===== config.mk =====
export PLATFORM = asap7
export DESIGN_NAME = bram_frame_streamer
export DESIGN_NICKNAME = d
export VERILOG_FILES = /design/src/rtl/bram_frame_streamer.sv
export SDC_FILE = /design/constraint.sdc
export NUM_CORES = 1
export LEC_CHECK = 0
export BUFFER_PORTS_ARGS = -buffer_cell BUFx4_ASAP7_75t_R
export CORE_MARGIN = 2.5
export CORE_UTILIZATION = 60
export CORNER = BC
export CTS_CLUSTER_DIAMETER = 50
export DETAILED_ROUTE_END_ITERATION = 16
export MAX_ROUTING_LAYER = M5
export PLACE_DENSITY = 0.91
export SYNTH_ARGS = -nofsm -noshare
export SYNTH_HDL_FRONTEND = slang
export SYNTH_SLANG_ARGS = --single-unit

===== constraint.sdc =====
# times in ps, capacitances in fF
create_clock -name aclk -period 560 [get_ports aclk]
set_input_delay 56 -clock aclk [delete_from_list [all_inputs] [get_ports aclk]]
set_output_delay 56 -clock aclk [all_outputs]
set_load 3 [all_outputs]

===== src/rtl/bram_frame_streamer.sv =====
// Streams one FRAME_LEN-word frame from a 1-cycle-latency BRAM as an AXI4-Stream master.
// A 2-entry FIFO absorbs the read latency, so backpressure never drops or repeats a word.
module bram_frame_streamer #(
    parameter int DATA_W    = 20,
    parameter int ADDR_W    = 10,
    parameter int FRAME_LEN = 786
) (
    input  logic              aclk,
    input  logic              aresetn,
    input  logic              start,
    input  logic [ADDR_W-1:0] base_addr,
    output logic              busy,
    output logic              done,
    output logic              bram_en,
    output logic [ADDR_W-1:0] bram_addr,
    input  logic [DATA_W-1:0] bram_rdata,
    output logic [DATA_W-1:0] m_axis_tdata,
    output logic              m_axis_tvalid,
    input  logic              m_axis_tready,
    output logic              m_axis_tlast
);
    // Counters are one bit wider than the address so FRAME_LEN == 2^ADDR_W is representable.
    localparam logic [ADDR_W:0] LEN_C  = (ADDR_W+1)'(FRAME_LEN);
    localparam logic [ADDR_W:0] LAST_C = (ADDR_W+1)'(FRAME_LEN - 1);

    typedef enum logic {IDLE, RUN} state_t;

    state_t            state_reg;
    logic [ADDR_W-1:0] base_reg;
    logic [ADDR_W-1:0] addr_hold_reg;
    logic [ADDR_W:0]   issue_cnt_reg;
    logic [ADDR_W:0]   beat_cnt_reg;
    logic              rd_pending_reg;
    logic              rd_ptr_reg;
    logic              wr_ptr_reg;
    logic [1:0]        fifo_count_reg;
    logic [DATA_W-1:0] fifo_mem_reg [2];
    logic              busy_reg;
    logic              done_reg;

    logic              pop;
    logic              issue;
    logic              last_beat;
    logic [1:0]        occupancy;
    logic [ADDR_W-1:0] issue_addr;

    assign m_axis_tvalid = (fifo_count_reg != 2'd0);
    assign pop           = m_axis_tvalid && m_axis_tready;
    assign last_beat     = (beat_cnt_reg == LAST_C);
    assign occupancy     = fifo_count_reg + {1'b0, rd_pending_reg};
    assign issue_addr    = base_reg + issue_cnt_reg[ADDR_W-1:0];

    // A read may be issued into a full pipeline only when a word leaves it in the same cycle.
    assign issue = (state_reg == RUN) && (issue_cnt_reg < LEN_C) &&
                   ((occupancy < 2'd2) || ((occupancy == 2'd2) && pop));

    assign bram_en      = issue;
    assign bram_addr    = issue ? issue_addr : addr_hold_reg;
    assign m_axis_tdata = fifo_mem_reg[rd_ptr_reg];
    assign m_axis_tlast = m_axis_tvalid && last_beat;
    assign busy         = busy_reg;
    assign done         = done_reg;

    always_ff @(posedge aclk or negedge aresetn) begin
        if (!aresetn) begin
            state_reg      <= IDLE;
            base_reg       <= '0;
            addr_hold_reg  <= '0;
            issue_cnt_reg  <= '0;
            beat_cnt_reg   <= '0;
            rd_pending_reg <= 1'b0;
            rd_ptr_reg     <= 1'b0;
            wr_ptr_reg     <= 1'b0;
            fifo_count_reg <= 2'd0;
            busy_reg       <= 1'b0;
            done_reg       <= 1'b0;
        end else begin
            done_reg       <= 1'b0;
            rd_pending_reg <= issue;
            case (state_reg)
                IDLE: begin
                    if (start) begin
                        base_reg      <= base_addr;
                        issue_cnt_reg <= '0;
                        beat_cnt_reg  <= '0;
                        busy_reg      <= 1'b1;
                        state_reg     <= RUN;
                    end
                end
                RUN: begin
                    if (issue) begin
                        issue_cnt_reg <= issue_cnt_reg + 1'b1;
                        addr_hold_reg <= issue_addr;
                    end
                    if (pop) begin
                        beat_cnt_reg <= beat_cnt_reg + 1'b1;
                        if (last_beat) begin
                            busy_reg  <= 1'b0;
                            done_reg  <= 1'b1;
                            state_reg <= IDLE;
                        end
                    end
                end
                default: state_reg <= IDLE;
            endcase

            if (rd_pending_reg) wr_ptr_reg <= ~wr_ptr_reg;
            if (pop)            rd_ptr_reg <= ~rd_ptr_reg;
            case ({rd_pending_reg, pop})
                2'b10:   fifo_count_reg <= fifo_count_reg + 2'd1;
                2'b01:   fifo_count_reg <= fifo_count_reg - 2'd1;
                default: fifo_count_reg <= fifo_count_reg;
            endcase
        end
    end

    // Read data lands in the slot addressed by the write pointer one cycle after its issue.
    generate
        for (genvar gi = 0; gi < 2; gi++) begin : g_fifo
            always_ff @(posedge aclk or negedge aresetn) begin
                if (!aresetn) begin
                    fifo_mem_reg[gi] <= '0;
                end else if (rd_pending_reg && (wr_ptr_reg == 1'(gi))) begin
                    fifo_mem_reg[gi] <= bram_rdata;
                end
            end
        end
    endgenerate

    assert property (@(posedge aclk) disable iff (!aresetn)
                     !(rd_pending_reg && (fifo_count_reg == 2'd2) && !pop));

endmodule

==> reports/results.md, run 1 <==
Routing
• 4,737 — overall via count from detail_route
• 667 um — Detail Route M3 WL
• 4 — detailed-routing iteration count for the pre-antenna-repair pass
• 0 — final antenna-violating net count
• 1330 um — total length of routed wires
• 1.87 um — detailed-route wire length per cell
• 126 — initial detailed-routing violation count
• 460 um — sum of routed wire segments on M2
• 6.65 — average vias per placed instance
• 0 — detailed-route DRC error count
• 163 um — routed length on M4

Die
• 0.621 — initial core utilization
• 114 um2 — core outline area
• 15.8 um — width of the die
• 39 — site row count
• 251 um2 — die area
• 69 — number of top-level pins
• 15.8 um — y dimension of the die

Synthesis
• 0.144 um2 — post-synthesis average cell area
• 90 — flip-flop and latch count after synthesis
• 1.00 — share of async-settable or async-resettable flops after synthesis
• 70.6 um2 — synthesized area
• 490 — cell count after synthesis
• DFFASRHQNx1_ASAP7_75t_R — Post-synth top flop
• 29 — Distinct cells, synth
• 1 — Synthesis Warnings
• 0.483 — register area share after synthesis

Clock network
• BUFx4_ASAP7_75t_R — clock root buffer master
• 21 ps — Reg clk slew, reported paths
• 2 — Bufs on Longest Clock Path
• 90 — TritonCTS sink count
• 0 — post-CTS setup repair buffer count
• 0 — number of hold buffers added after cts
• 0 — number of gates given a new drive strength after cts
• 9 — CTS Buf Count
• 3 — H-Tree Level Count
• 49 ps — insertion delay to the later sink of the worst-skew pair
• done — TritonCTS clock tree

Worst hold path
• 2 — hold-critical path depth
• in -> reg — classification of the worst-slack hold path

Timing
• 0.642 — fraction of the cycle the final worst path needs
• 0 ps — Post-Route Setup TNS
• 266 ps — transition time at the pin with the least slew margin
• 0 — final setup violation count
• 4.20 ps — Setup Skew
• false — setup repair after global routing missed its margin
• 0.168 — max-slew headroom at the worst pin
• 359 ps — final worst path period need
• 201 ps — post-layout worst setup margin
• 2780 MHz — maximum achievable frequency
• 0 — total count of max-transition violations in the final report
• 0 — number of hold violations in the final report

Global route
• 0.0846 — GRT Total Usage
• 0.142 — grt M2 use
• 0.131 — M3 Use GR
• 0.0235 — global routing M4 resource utilization
• 0 — overflow left after global routing
• 91 — largest net degree at the start of global routing
• M2 — most utilized layer in the global route result
• 2160 um — wire length of the first global-routing pass
• 4,393 — vias in the first global route

Run status
• complete, no violations — run status

Worst setup path
• reg -> out — type of the worst setup path
• 8 — Max Fanout on Critical Path
• output port — critical path capture point type
• 303 ps — arrival time reported for the critical path endpoint
• 504 ps — WP data required
• register — category of the worst setup path launch point
• 7 — worst reg2reg path depth

Layout
• 40 — flip-flop count of the largest register after layout
• 0 — antenna diode count
• 18.5% — Area growth, synth to finish
• DFFASRHQNx1_ASAP7_75t_R (90), TIEHIx1_ASAP7_75t_R (90), BUFx4_ASAP7_75t_R (77), AO21x1_ASAP7_75t_R (66), NOR2x1_ASAP7_75t_R (59) — highest-count cells in the layout ignoring fill and taps
• 0.298 — fraction of layout instances using a drive strength above 1
• 664 — Post-layout nets
• 712 — number of standard cells in the layout, taps in and fillers out

Job
• 0 — MaxCap Viol Count

Power and ir drop
• 2.79 mV — maximum VDD drop
• 5060 nW/um2 — areal power density over the cells
• 47.3 nW — Leakage Power
• 424 uW — post-route total power

Placement
• 967 um — DP Wirelength
• 696 — total placed cells including tap cells
• 0.534 — routability-driven placement congestion ratio
• 68 — number of I/O port buffers
• 255 ps — worst slack at placement

-- per-layer routing --
metal,vias to the layer above,part of all wire
M7,-,0
M6,0,0
M5,0,0.031
M4,42,0.12
M3,316,0.50
M2,2575,0.35
M1,1804,-
-- power breakdown --
| group | internal [mW] | switching [mW] |
|---|---|---|
| Clock | 0.0865 | 0.0850 |
| Sequential | 0.158 | 0.0110 |
| Combinational | 0.0481 | 0.0345 |
| Total | 0.293 | 0.130 |
-- through the flow --
| step | cell area, um2 | hold WS [ps] | util |
|---|---|---|---|
| final | 83.7 | 22.8 | 0.736 |
| after global placement | 81.6 | 38.2 | 0.717 |
| after global routing | 83.7 | 20.5 | 0.736 |
| after floorplan | 74.5 | 37.1 | - |
| after detailed placement | 81.6 | 38.2 | 0.717 |
| after CTS | 83.7 | 22.3 | 0.736 |
-- cell families after synthesis --
logic type,after synthesis,share of synthesized area
AOI/OAI and AO/OA,142,0.203
xor gates and xnor gates,18,0.0409
adders and majority gates,8,0.0159
buffers and inverters,77,0.0611
DFF,90,0.483
other,1,0.000619
and+or+nand+nor,154,0.195
-- worst max-delay path, stage by stage (launching register included) --
cell and delay, ps:
DFFASRHQNx1_ASAP7_75t_R 62, NOR2x1_ASAP7_75t_R 20, FAx1_ASAP7_75t_R 24, MAJx2_ASAP7_75t_R 26, MAJx2_ASAP7_75t_R 21, OA21x2_ASAP7_75t_R 19, OR3x1_ASAP7_75t_R 25, AOI211x1_ASAP7_75t_R 17
AOI211x1_ASAP7_75t_R 13, BUFx4_ASAP7_75t_R 27
-- cell type report --
| type | count | area (um2) |
|---|---|---|
| Sequential cell | 90 | 34.1 |
| Multi-Input combinational cell | 322 | 32.1 |
| Fill cell | 541 | 30.1 |
| Timing Repair Buffer | 69 | 7.03 |
| Tie cell | 90 | 3.94 |
| Tap cell | 78 | 2.27 |
| Inverter | 47 | 2.07 |
| Clock buffer | 13 | 1.79 |
| Clock inverter | 3 | 0.292 |
-- Yosys cell counts, types with 4 or more instances --
cell type	count	area share
OR2x2_ASAP7_75t_R	7	0.0087
AOI21x1_ASAP7_75t_R	8	0.013
NOR2x1_ASAP7_75t_R	59	0.073
AOI211x1_ASAP7_75t_R	6	0.015
OR3x1_ASAP7_75t_R	18	0.022
XNOR2x2_ASAP7_75t_R	12	0.027
NAND2x1_ASAP7_75t_R	33	0.041
AND2x2_ASAP7_75t_R	13	0.016
BUFx2_ASAP7_75t_R	26	0.027
MAJx2_ASAP7_75t_R	7	0.013
XOR2x2_ASAP7_75t_R	6	0.014
DFFASRHQNx1_ASAP7_75t_R	90	0.48
OA211x2_ASAP7_75t_R	9	0.015
AO21x1_ASAP7_75t_R	66	0.082
OA21x2_ASAP7_75t_R	47	0.068
BUFx3_ASAP7_75t_R	4	0.0050
OR4x1_ASAP7_75t_R	6	0.0087
INVx1_ASAP7_75t_R	46	0.028
AND3x1_ASAP7_75t_R	11	0.014
AND4x1_ASAP7_75t_R	4	0.0058
-- worst paths after layout --
kind                                  start          endpoint  slack, ps
min                            base_addr[4]       base_reg[4]         23
max                        issue_cnt_reg[0]      bram_addr[8]        201
max in group asynchronous           aresetn       base_reg[6]        475
max reg2reg                issue_cnt_reg[2]  issue_cnt_reg[4]        303
min reg2reg                            busy              busy         38
min in group asynchronous           aresetn  fifo_mem_reg[12]         25
No activity file was read; power rests on OpenSTA's default activity.
==> inputs of run 2 (changes only) <==
--- a/config.mk
+++ b/config.mk
@@ -7,12 +7,12 @@
 export LEC_CHECK = 0
 export BUFFER_PORTS_ARGS = -buffer_cell BUFx4_ASAP7_75t_R
 export CORE_MARGIN = 2.5
-export CORE_UTILIZATION = 60
+export CORE_UTILIZATION = 53
 export CORNER = BC
 export CTS_CLUSTER_DIAMETER = 50
 export DETAILED_ROUTE_END_ITERATION = 16
 export MAX_ROUTING_LAYER = M5
-export PLACE_DENSITY = 0.91
+export PLACE_DENSITY = 0.85
 export SYNTH_ARGS = -nofsm -noshare
 export SYNTH_HDL_FRONTEND = slang
 export SYNTH_SLANG_ARGS = --single-unit
==> constraint.sdc (replaced) <==
# times in ps, capacitances in fF
create_clock -name aclk -period 320 [get_ports aclk]
set_input_delay 32 -clock aclk [delete_from_list [all_inputs] [get_ports aclk]]
set_output_delay 32 -clock aclk [all_outputs]
set_load 3 [all_outputs]
==> reports/results.md, run 2 (synthesis results as in run 1) <==
Global route
• 91 — largest net degree at the start of global routing, unchanged
• 4,501 — vias in the first global route, +2.5%
• 0 — overflow left after global routing, unchanged
• 2180 um — wire length of the first global-routing pass, +1.0%
• 0.0772 — GRT Total Usage, -0.00740

Worst setup path
• DFFASRHQNx1_ASAP7_75t_R — cell type of the slowest stage on the worst timing path
• reg -> out — type of the worst setup path
• 2 — number of buffer and inverter instances along the worst setup path, +1
• simple AND/OR/NAND/NOR gates — CP top delay family
• issue_cnt_reg[2] — worst reg2reg startpoint
• AND3x1 -> OA21x2 -> OR3x1 -> NAND3x1 -> BUFx3 -> NAND2x1 -> OA21x2 -> BUFx4 — ordered list of cells on the worst path
• 60 ps — maximum cell stage delay along the critical path, -2 ps
• 288 ps — WP data required, -216 ps
• 23 — Max Fanout on Critical Path, +15
• 7 — worst reg2reg path depth, unchanged
• 280 ps — arrival time reported for the critical path endpoint, -23 ps
• issue_cnt_reg[2] — startpoint of the most critical setup path
• issue_cnt_reg[8] — endpoint of the worst-slack reg-to-reg timing path
• register — category of the worst setup path launch point
• output port — critical path capture point type
• 82 ps — reg-to-reg setup timing slack, -221 ps
• OA21x2_ASAP7_75t_R — most repeated library cell on the critical path

Layout
• 34.1 um2 — sequential standard cell area, unchanged
• 23.5% — Area growth, synth to finish
• 32.1 um2 — area used by multi-input combinational logic, unchanged
• DFFASRHQNx1_ASAP7_75t_R (90), TIEHIx1_ASAP7_75t_R (90), BUFx4_ASAP7_75t_R (76), AO21x1_ASAP7_75t_R (66), NOR2x1_ASAP7_75t_R (59) — highest-count cells in the layout ignoring fill and taps
• 664 — filler cell count, +23%
• 40 — flip-flop count of the largest register after layout, unchanged
• 0.346 — fraction of layout instances using a drive strength above 1, +0.0480
• 0.669 — post-route core utilization, -0.0668
• 0 — antenna diode count, unchanged
• 87.2 um2 — Layout Cell Area excl Fill, +4.3%
• 709 — Post-layout nets, +6.8%

Die
• 274 um2 — die area, +8.9%
• 16.5 um — width of the die, +4.4%
• 0.541 — initial core utilization, -0.0796
• 130 um2 — core outline area, +15%
• 69 — number of top-level pins, unchanged
• 16.5 um — y dimension of the die, +4.4%
• 42 — site row count, +7.7%

Placement
• 82.0 um2 — Placement Cell Area, +0.54%
• 68 — number of I/O port buffers, unchanged
• 0.565 — routability-driven placement congestion ratio, +5.9%
• 942 um — DP Wirelength, -2.5%

Timing
• true — setup repair after global routing missed its margin
• 0 — number of hold violations in the final report, unchanged
• 3.97 ps — Setup Skew, -0.225 ps
• 0 — total count of max-transition violations in the final report, unchanged
• 0.976 — fraction of the cycle the final worst path needs
• 0.381 — max-slew headroom at the worst pin, +0.213
• 0 — final setup violation count, unchanged
• 3200 MHz — maximum achievable frequency
• 312 ps — final worst path period need
• 198 ps — transition time at the pin with the least slew margin, -68.1 ps

Routing
• M5 — highest signal layer in the routed design
• 6.40 — average vias per placed instance, -3.7%
• 4,886 — overall via count from detail_route, +3.1%
• 109 — initial detailed-routing violation count, -13%
• 130 um — routed length on M4, -20%
• 1.76 um — detailed-route wire length per cell, -5.9%
• 656 um — Detail Route M3 WL, -1.6%
• 507 um — sum of routed wire segments on M2, +10%
• 0 — detailed-route DRC error count, unchanged
• 1340 um — total length of routed wires, +0.83%
• 0 — final antenna-violating net count, unchanged
• 2 — detailed-routing iteration count for the pre-antenna-repair pass, -2

Clock network
• 50 ps — insertion delay to the later sink of the worst-skew pair, about the same
• 21 ps — Reg clk slew, reported paths, about the same
• 2 — Bufs on Longest Clock Path, unchanged
• done — TritonCTS clock tree
• BUFx4_ASAP7_75t_R — clock root buffer master
• 9 — CTS Buf Count, unchanged
• 90 — TritonCTS sink count, unchanged
• 3 — H-Tree Level Count, unchanged

Power and ir drop
• 716 uW — post-route total power, +69%
• 50.6 nW — Leakage Power, +6.9%
• 3.64 mV — maximum VDD drop, +31%
• 8200 nW/um2 — areal power density over the cells, +62%

Job
• 0 — MaxCap Viol Count, unchanged

Worst hold path
• in -> async — classification of the worst-slack hold path

Run status
• complete, no violations — run status

-- run 2: how the worst max path moves through the flow --
stage / to / cells past startpoint
finish: bram_addr[5] / 8
global route: bram_addr[4] / 8
CTS: bram_addr[8] / 8
detailed placement: bram_addr[8] / 9
global placement: bram_addr[8] / 9
floorplan: bram_addr[8] / 8
-- run 2: metal layers --
metal  GRT usage  vias up
M1             -     1894
M2         0.133     2685
M3         0.114      258
M4        0.0228       49
M5        0.0202        0
M6             -        0
M7             -        -
-- run 2: cell type report --
class,count,share of cell area
sequential,90,0.391
multi-input combinational,322,0.369
timing repair buffer,114,0.122
tie,90,0.0451
tap,84,0.0281
inverter,47,0.0239
clock buffer,12,0.0172
clock inverter,4,0.00418
-- run 2: timing repair --
action                                 4_1_cts  5_1_grt
setup buffers                                3        9
gates resized for setup                      0        3
setup endpoints to repair                    1        9
pin swaps                                    0        1
endpoints found under the hold margin       49        0
hold buffers                                30        0
-- run 2: power by group --
group | leakage (nW) | switching, mW | internal (mW) | total [mW]
logic | 39.2 | 0.0751 | 0.0816 | 0.157
registers | 9.86 | 0.00684 | 0.277 | 0.284
clock network | 1.49 | 0.150 | 0.125 | 0.275
-- run 2: per-stage QoR --
stage | instances | hold slack (ps) | setup TNS [ps] | worst slack, ps
finish | 763 | 4.73 | 0 | 7.59
global route | 763 | 6.90 | -4.80 | -1.51
CTS | 754 | 8.82 | 0 | 0.560
detailed placement | 705 | 39.1 | 0 | 43.8
global placement | 705 | 38.6 | 0 | 47.1
floorplan | 579 | 15.1 | 0 | 70.2
==> inputs of run 3 (changes only) <==
--- a/config.mk
+++ b/config.mk
@@ -6,6 +6,7 @@
 export NUM_CORES = 1
 export LEC_CHECK = 0
 export BUFFER_PORTS_ARGS = -buffer_cell BUFx4_ASAP7_75t_R
+export CORE_ASPECT_RATIO = 1.2
 export CORE_MARGIN = 2.5
 export CORE_UTILIZATION = 53
 export CORNER = BC
==> constraint.sdc (replaced) <==
# times in ps, capacitances in fF
create_clock -name aclk -period 276 [get_ports aclk]
set_input_delay 27.6 -clock aclk [delete_from_list [all_inputs] [get_ports aclk]]
set_output_delay 27.6 -clock aclk [all_outputs]
set_load 3 [all_outputs]
==> reports/results.md, run 3 (synthesis results as in run 1) <==
Global route
• 4,881 — vias in the first global route, +8.4%
• 0 — overflow left after global routing, unchanged
• M3 — most utilized layer in the global route result
• 0.129 — grt M2 use, -0.00358
• 2330 um — wire length of the first global-routing pass, +6.9%
• 0.135 — M3 Use GR, +0.0212
• 0.0822 — GRT Total Usage, +0.00494
• 91 — largest net degree at the start of global routing, unchanged
• 0.0218 — global routing M4 resource utilization, -0.00100

Routing
• 6.32 — average vias per placed instance, -1.3%
• 138 — initial detailed-routing violation count, +27%
• 1.80 um — detailed-route wire length per cell, +2.1%
• 745 um — Detail Route M3 WL, +14%
• 1430 um — total length of routed wires, +6.1%
• 0 — detailed-route DRC error count, unchanged
• 149 um — routed length on M4, +15%
• 0 — final antenna-violating net count, unchanged
• 480 um — sum of routed wire segments on M2, -5.3%
• 5,013 — overall via count from detail_route, +2.6%
• 4 — detailed-routing iteration count for the pre-antenna-repair pass, +2

Timing
• 0 — number of hold violations in the final report, unchanged
• 6 — final setup violation count, +6
• 299 ps — final worst path period need
• 1.08 — fraction of the cycle the final worst path needs
• -22.6 ps — post-layout worst setup margin, -30.2 ps
• 0.448 — max-slew headroom at the worst pin, +0.0669
• 3350 MHz — maximum achievable frequency
• 0 — total count of max-transition violations in the final report, unchanged
• 6.41 ps — Post-Route Hold Slack, +1.68 ps
• 3.71 ps — Setup Skew, -0.260 ps
• 177 ps — transition time at the pin with the least slew margin, -21.4 ps
• true — setup repair after global routing missed its margin

Layout
• 0 — antenna diode count, unchanged
• 793 — number of standard cells in the layout, taps in and fillers out, +3.9%
• 40 — flip-flop count of the largest register after layout, unchanged
• 28.3% — Area growth, synth to finish
• 0.697 — post-route core utilization, +0.0279
• 0.374 — fraction of layout instances using a drive strength above 1, +0.0277
• DFFASRHQNx1_ASAP7_75t_R (90), TIEHIx1_ASAP7_75t_R (90), BUFx4_ASAP7_75t_R (67), AO21x1_ASAP7_75t_R (66), NOR2x1_ASAP7_75t_R (59) — highest-count cells in the layout ignoring fill and taps
• 731 — Post-layout nets, +3.1%

Placement
• 6.02 ps — worst slack at placement, -37.8 ps
• 0.535 — routability-driven placement congestion ratio, -5.3%
• 68 — number of I/O port buffers, unchanged
• 1010 um — DP Wirelength, +7.2%
• 726 — total placed cells including tap cells, +3.0%

Worst setup path
• output port — critical path capture point type
• reg -> out — type of the worst setup path
• register — category of the worst setup path launch point
• 23 ps — reg-to-reg setup timing slack, -59 ps
• 51 ps — maximum cell stage delay along the critical path, -9 ps
• 271 ps — arrival time reported for the critical path endpoint, -9 ps
• DFFASRHQNx1_ASAP7_75t_R — cell type of the slowest stage on the worst timing path
• 3 — Max Fanout on Critical Path, -87%
• BUFx3 -> OA211x2 -> OR4x1 -> AO21x1 -> OR3x1 -> AND4x1 -> AOI211x1 -> BUFx5 — ordered list of cells on the worst path
• 248 ps — WP data required, -40 ps

Die
• 130 um2 — core outline area, -0.25%
• 69 — number of top-level pins, unchanged
• 15.5 um — width of the die, -6.1%
• 17.6 um — y dimension of the die, +6.7%
• 0.543 — initial core utilization, +0.00134
• 46 — site row count, +9.5%
• 274 um2 — die area, +0.17%

Power and ir drop
• 4.37 mV — maximum VDD drop, +20%
• 9020 nW/um2 — areal power density over the cells, +9.9%
• 0.331 — switching part of the total, +0.00692
• 547 uW — internal power, +13%
• 55.7 nW — Leakage Power, +10%
• 0.374 — Clock power frac, -0.010
• 0.400 — proportion of power drawn by flip-flops and latches, +0.003
• 0.227 — combinational share of power, +0.008
• 817 uW — post-route total power, +14%
• 271 uW — switching power, +17%

Clock network
• done — TritonCTS clock tree
• 48 ps — insertion delay to the later sink of the worst-skew pair, about the same
• 90 — TritonCTS sink count, unchanged
• BUFx4_ASAP7_75t_R — clock root buffer master
• 9 — CTS Buf Count, unchanged
• 23 ps — Reg clk slew, reported paths, +2 ps
• 3 — H-Tree Level Count, unchanged
• 2 — Bufs on Longest Clock Path, unchanged

Run status
• negative setup slack — violations in the final reports
• finished with violations — run status

Job
• 0 — MaxCap Viol Count, unchanged

Worst hold path
• in -> reg — classification of the worst-slack hold path

-- run 3: cell types whose count changed in the layout (fill, tap and decap cells not counted), sizes merged --
cell | previous run | this run
BUF | 126 | 147
CKINVDC | 0 | 1
-- run 3: worst paths after layout --
path | start | endpoint | cells after the start
worst max-delay path | issue_cnt_reg[1] | bram_addr[9] | 8
worst min-delay path | base_addr[4] | base_reg[4] | 3
worst max register to register | issue_cnt_reg[2] | issue_cnt_reg[8] | 9
worst min register to register | busy | busy | 1
max in group asynchronous | aresetn | fifo_mem_reg[21] | 1
min in group asynchronous | aresetn | beat_cnt_reg[10] | 1
-- run 3: layout make-up --
class | instances | area, um2
Clock buffer | 11 | 1.33
Tie cell | 90 | 3.94
Sequential cell | 90 | 34.1
Timing Repair Buffer | 136 | 13.2
Tap cell | 92 | 2.68
Inverter | 47 | 2.14
Clock inverter | 5 | 0.627
Fill cell | 598 | 39.5
Multi-Input combinational cell | 322 | 32.6
-- run 3: metrics by stage --
| step | TNS, ps | cell area, um2 |
|---|---|---|
| 2_1_floorplan | 0 | 74.5 |
| 3_3_place_gp | 0 | 83.6 |
| 3_5_place_dp | 0 | 83.6 |
| 4_1_cts | -75.3 | 90.3 |
| 5_1_grt | -145 | 90.6 |
| 6_report | -81.9 | 90.6 |
-- run 3: timing repair --
item                                    4_1_cts  5_1_grt
hold endpoints to repair                     49        0
setup buffers                                17        5
pin swaps                                    20       17
cloned                                        2        0
resized for setup                            25       11
endpoints found under the setup margin       11       10
hold buffers                                 30        0
-- run 3: power groups by stage --
stage               Clock, mW  Combinational (mW)  Sequential, mW
global route            0.323               0.195           0.327
floorplan                   0               0.105           0.335
detailed placement          0               0.177           0.337
CTS                     0.308               0.187           0.327
finish                  0.305               0.185           0.327
global placement            0               0.175           0.337
-- run 3: per-layer routing --
layer  vias to the layer above  part of all wire
M1                        1937                 -
M2                        2744              0.34
M3                         294              0.52
M4                          38              0.10
M5                           0             0.035
M6                           0                 0
M7                           -                 0
-- run 3: critical path, delay by kind of cell, from the launching register on --
kind,cells,cell delay (ps)
simple gates,3,71
compound gates,3,61
buf+inv,2,40
flops,1,51
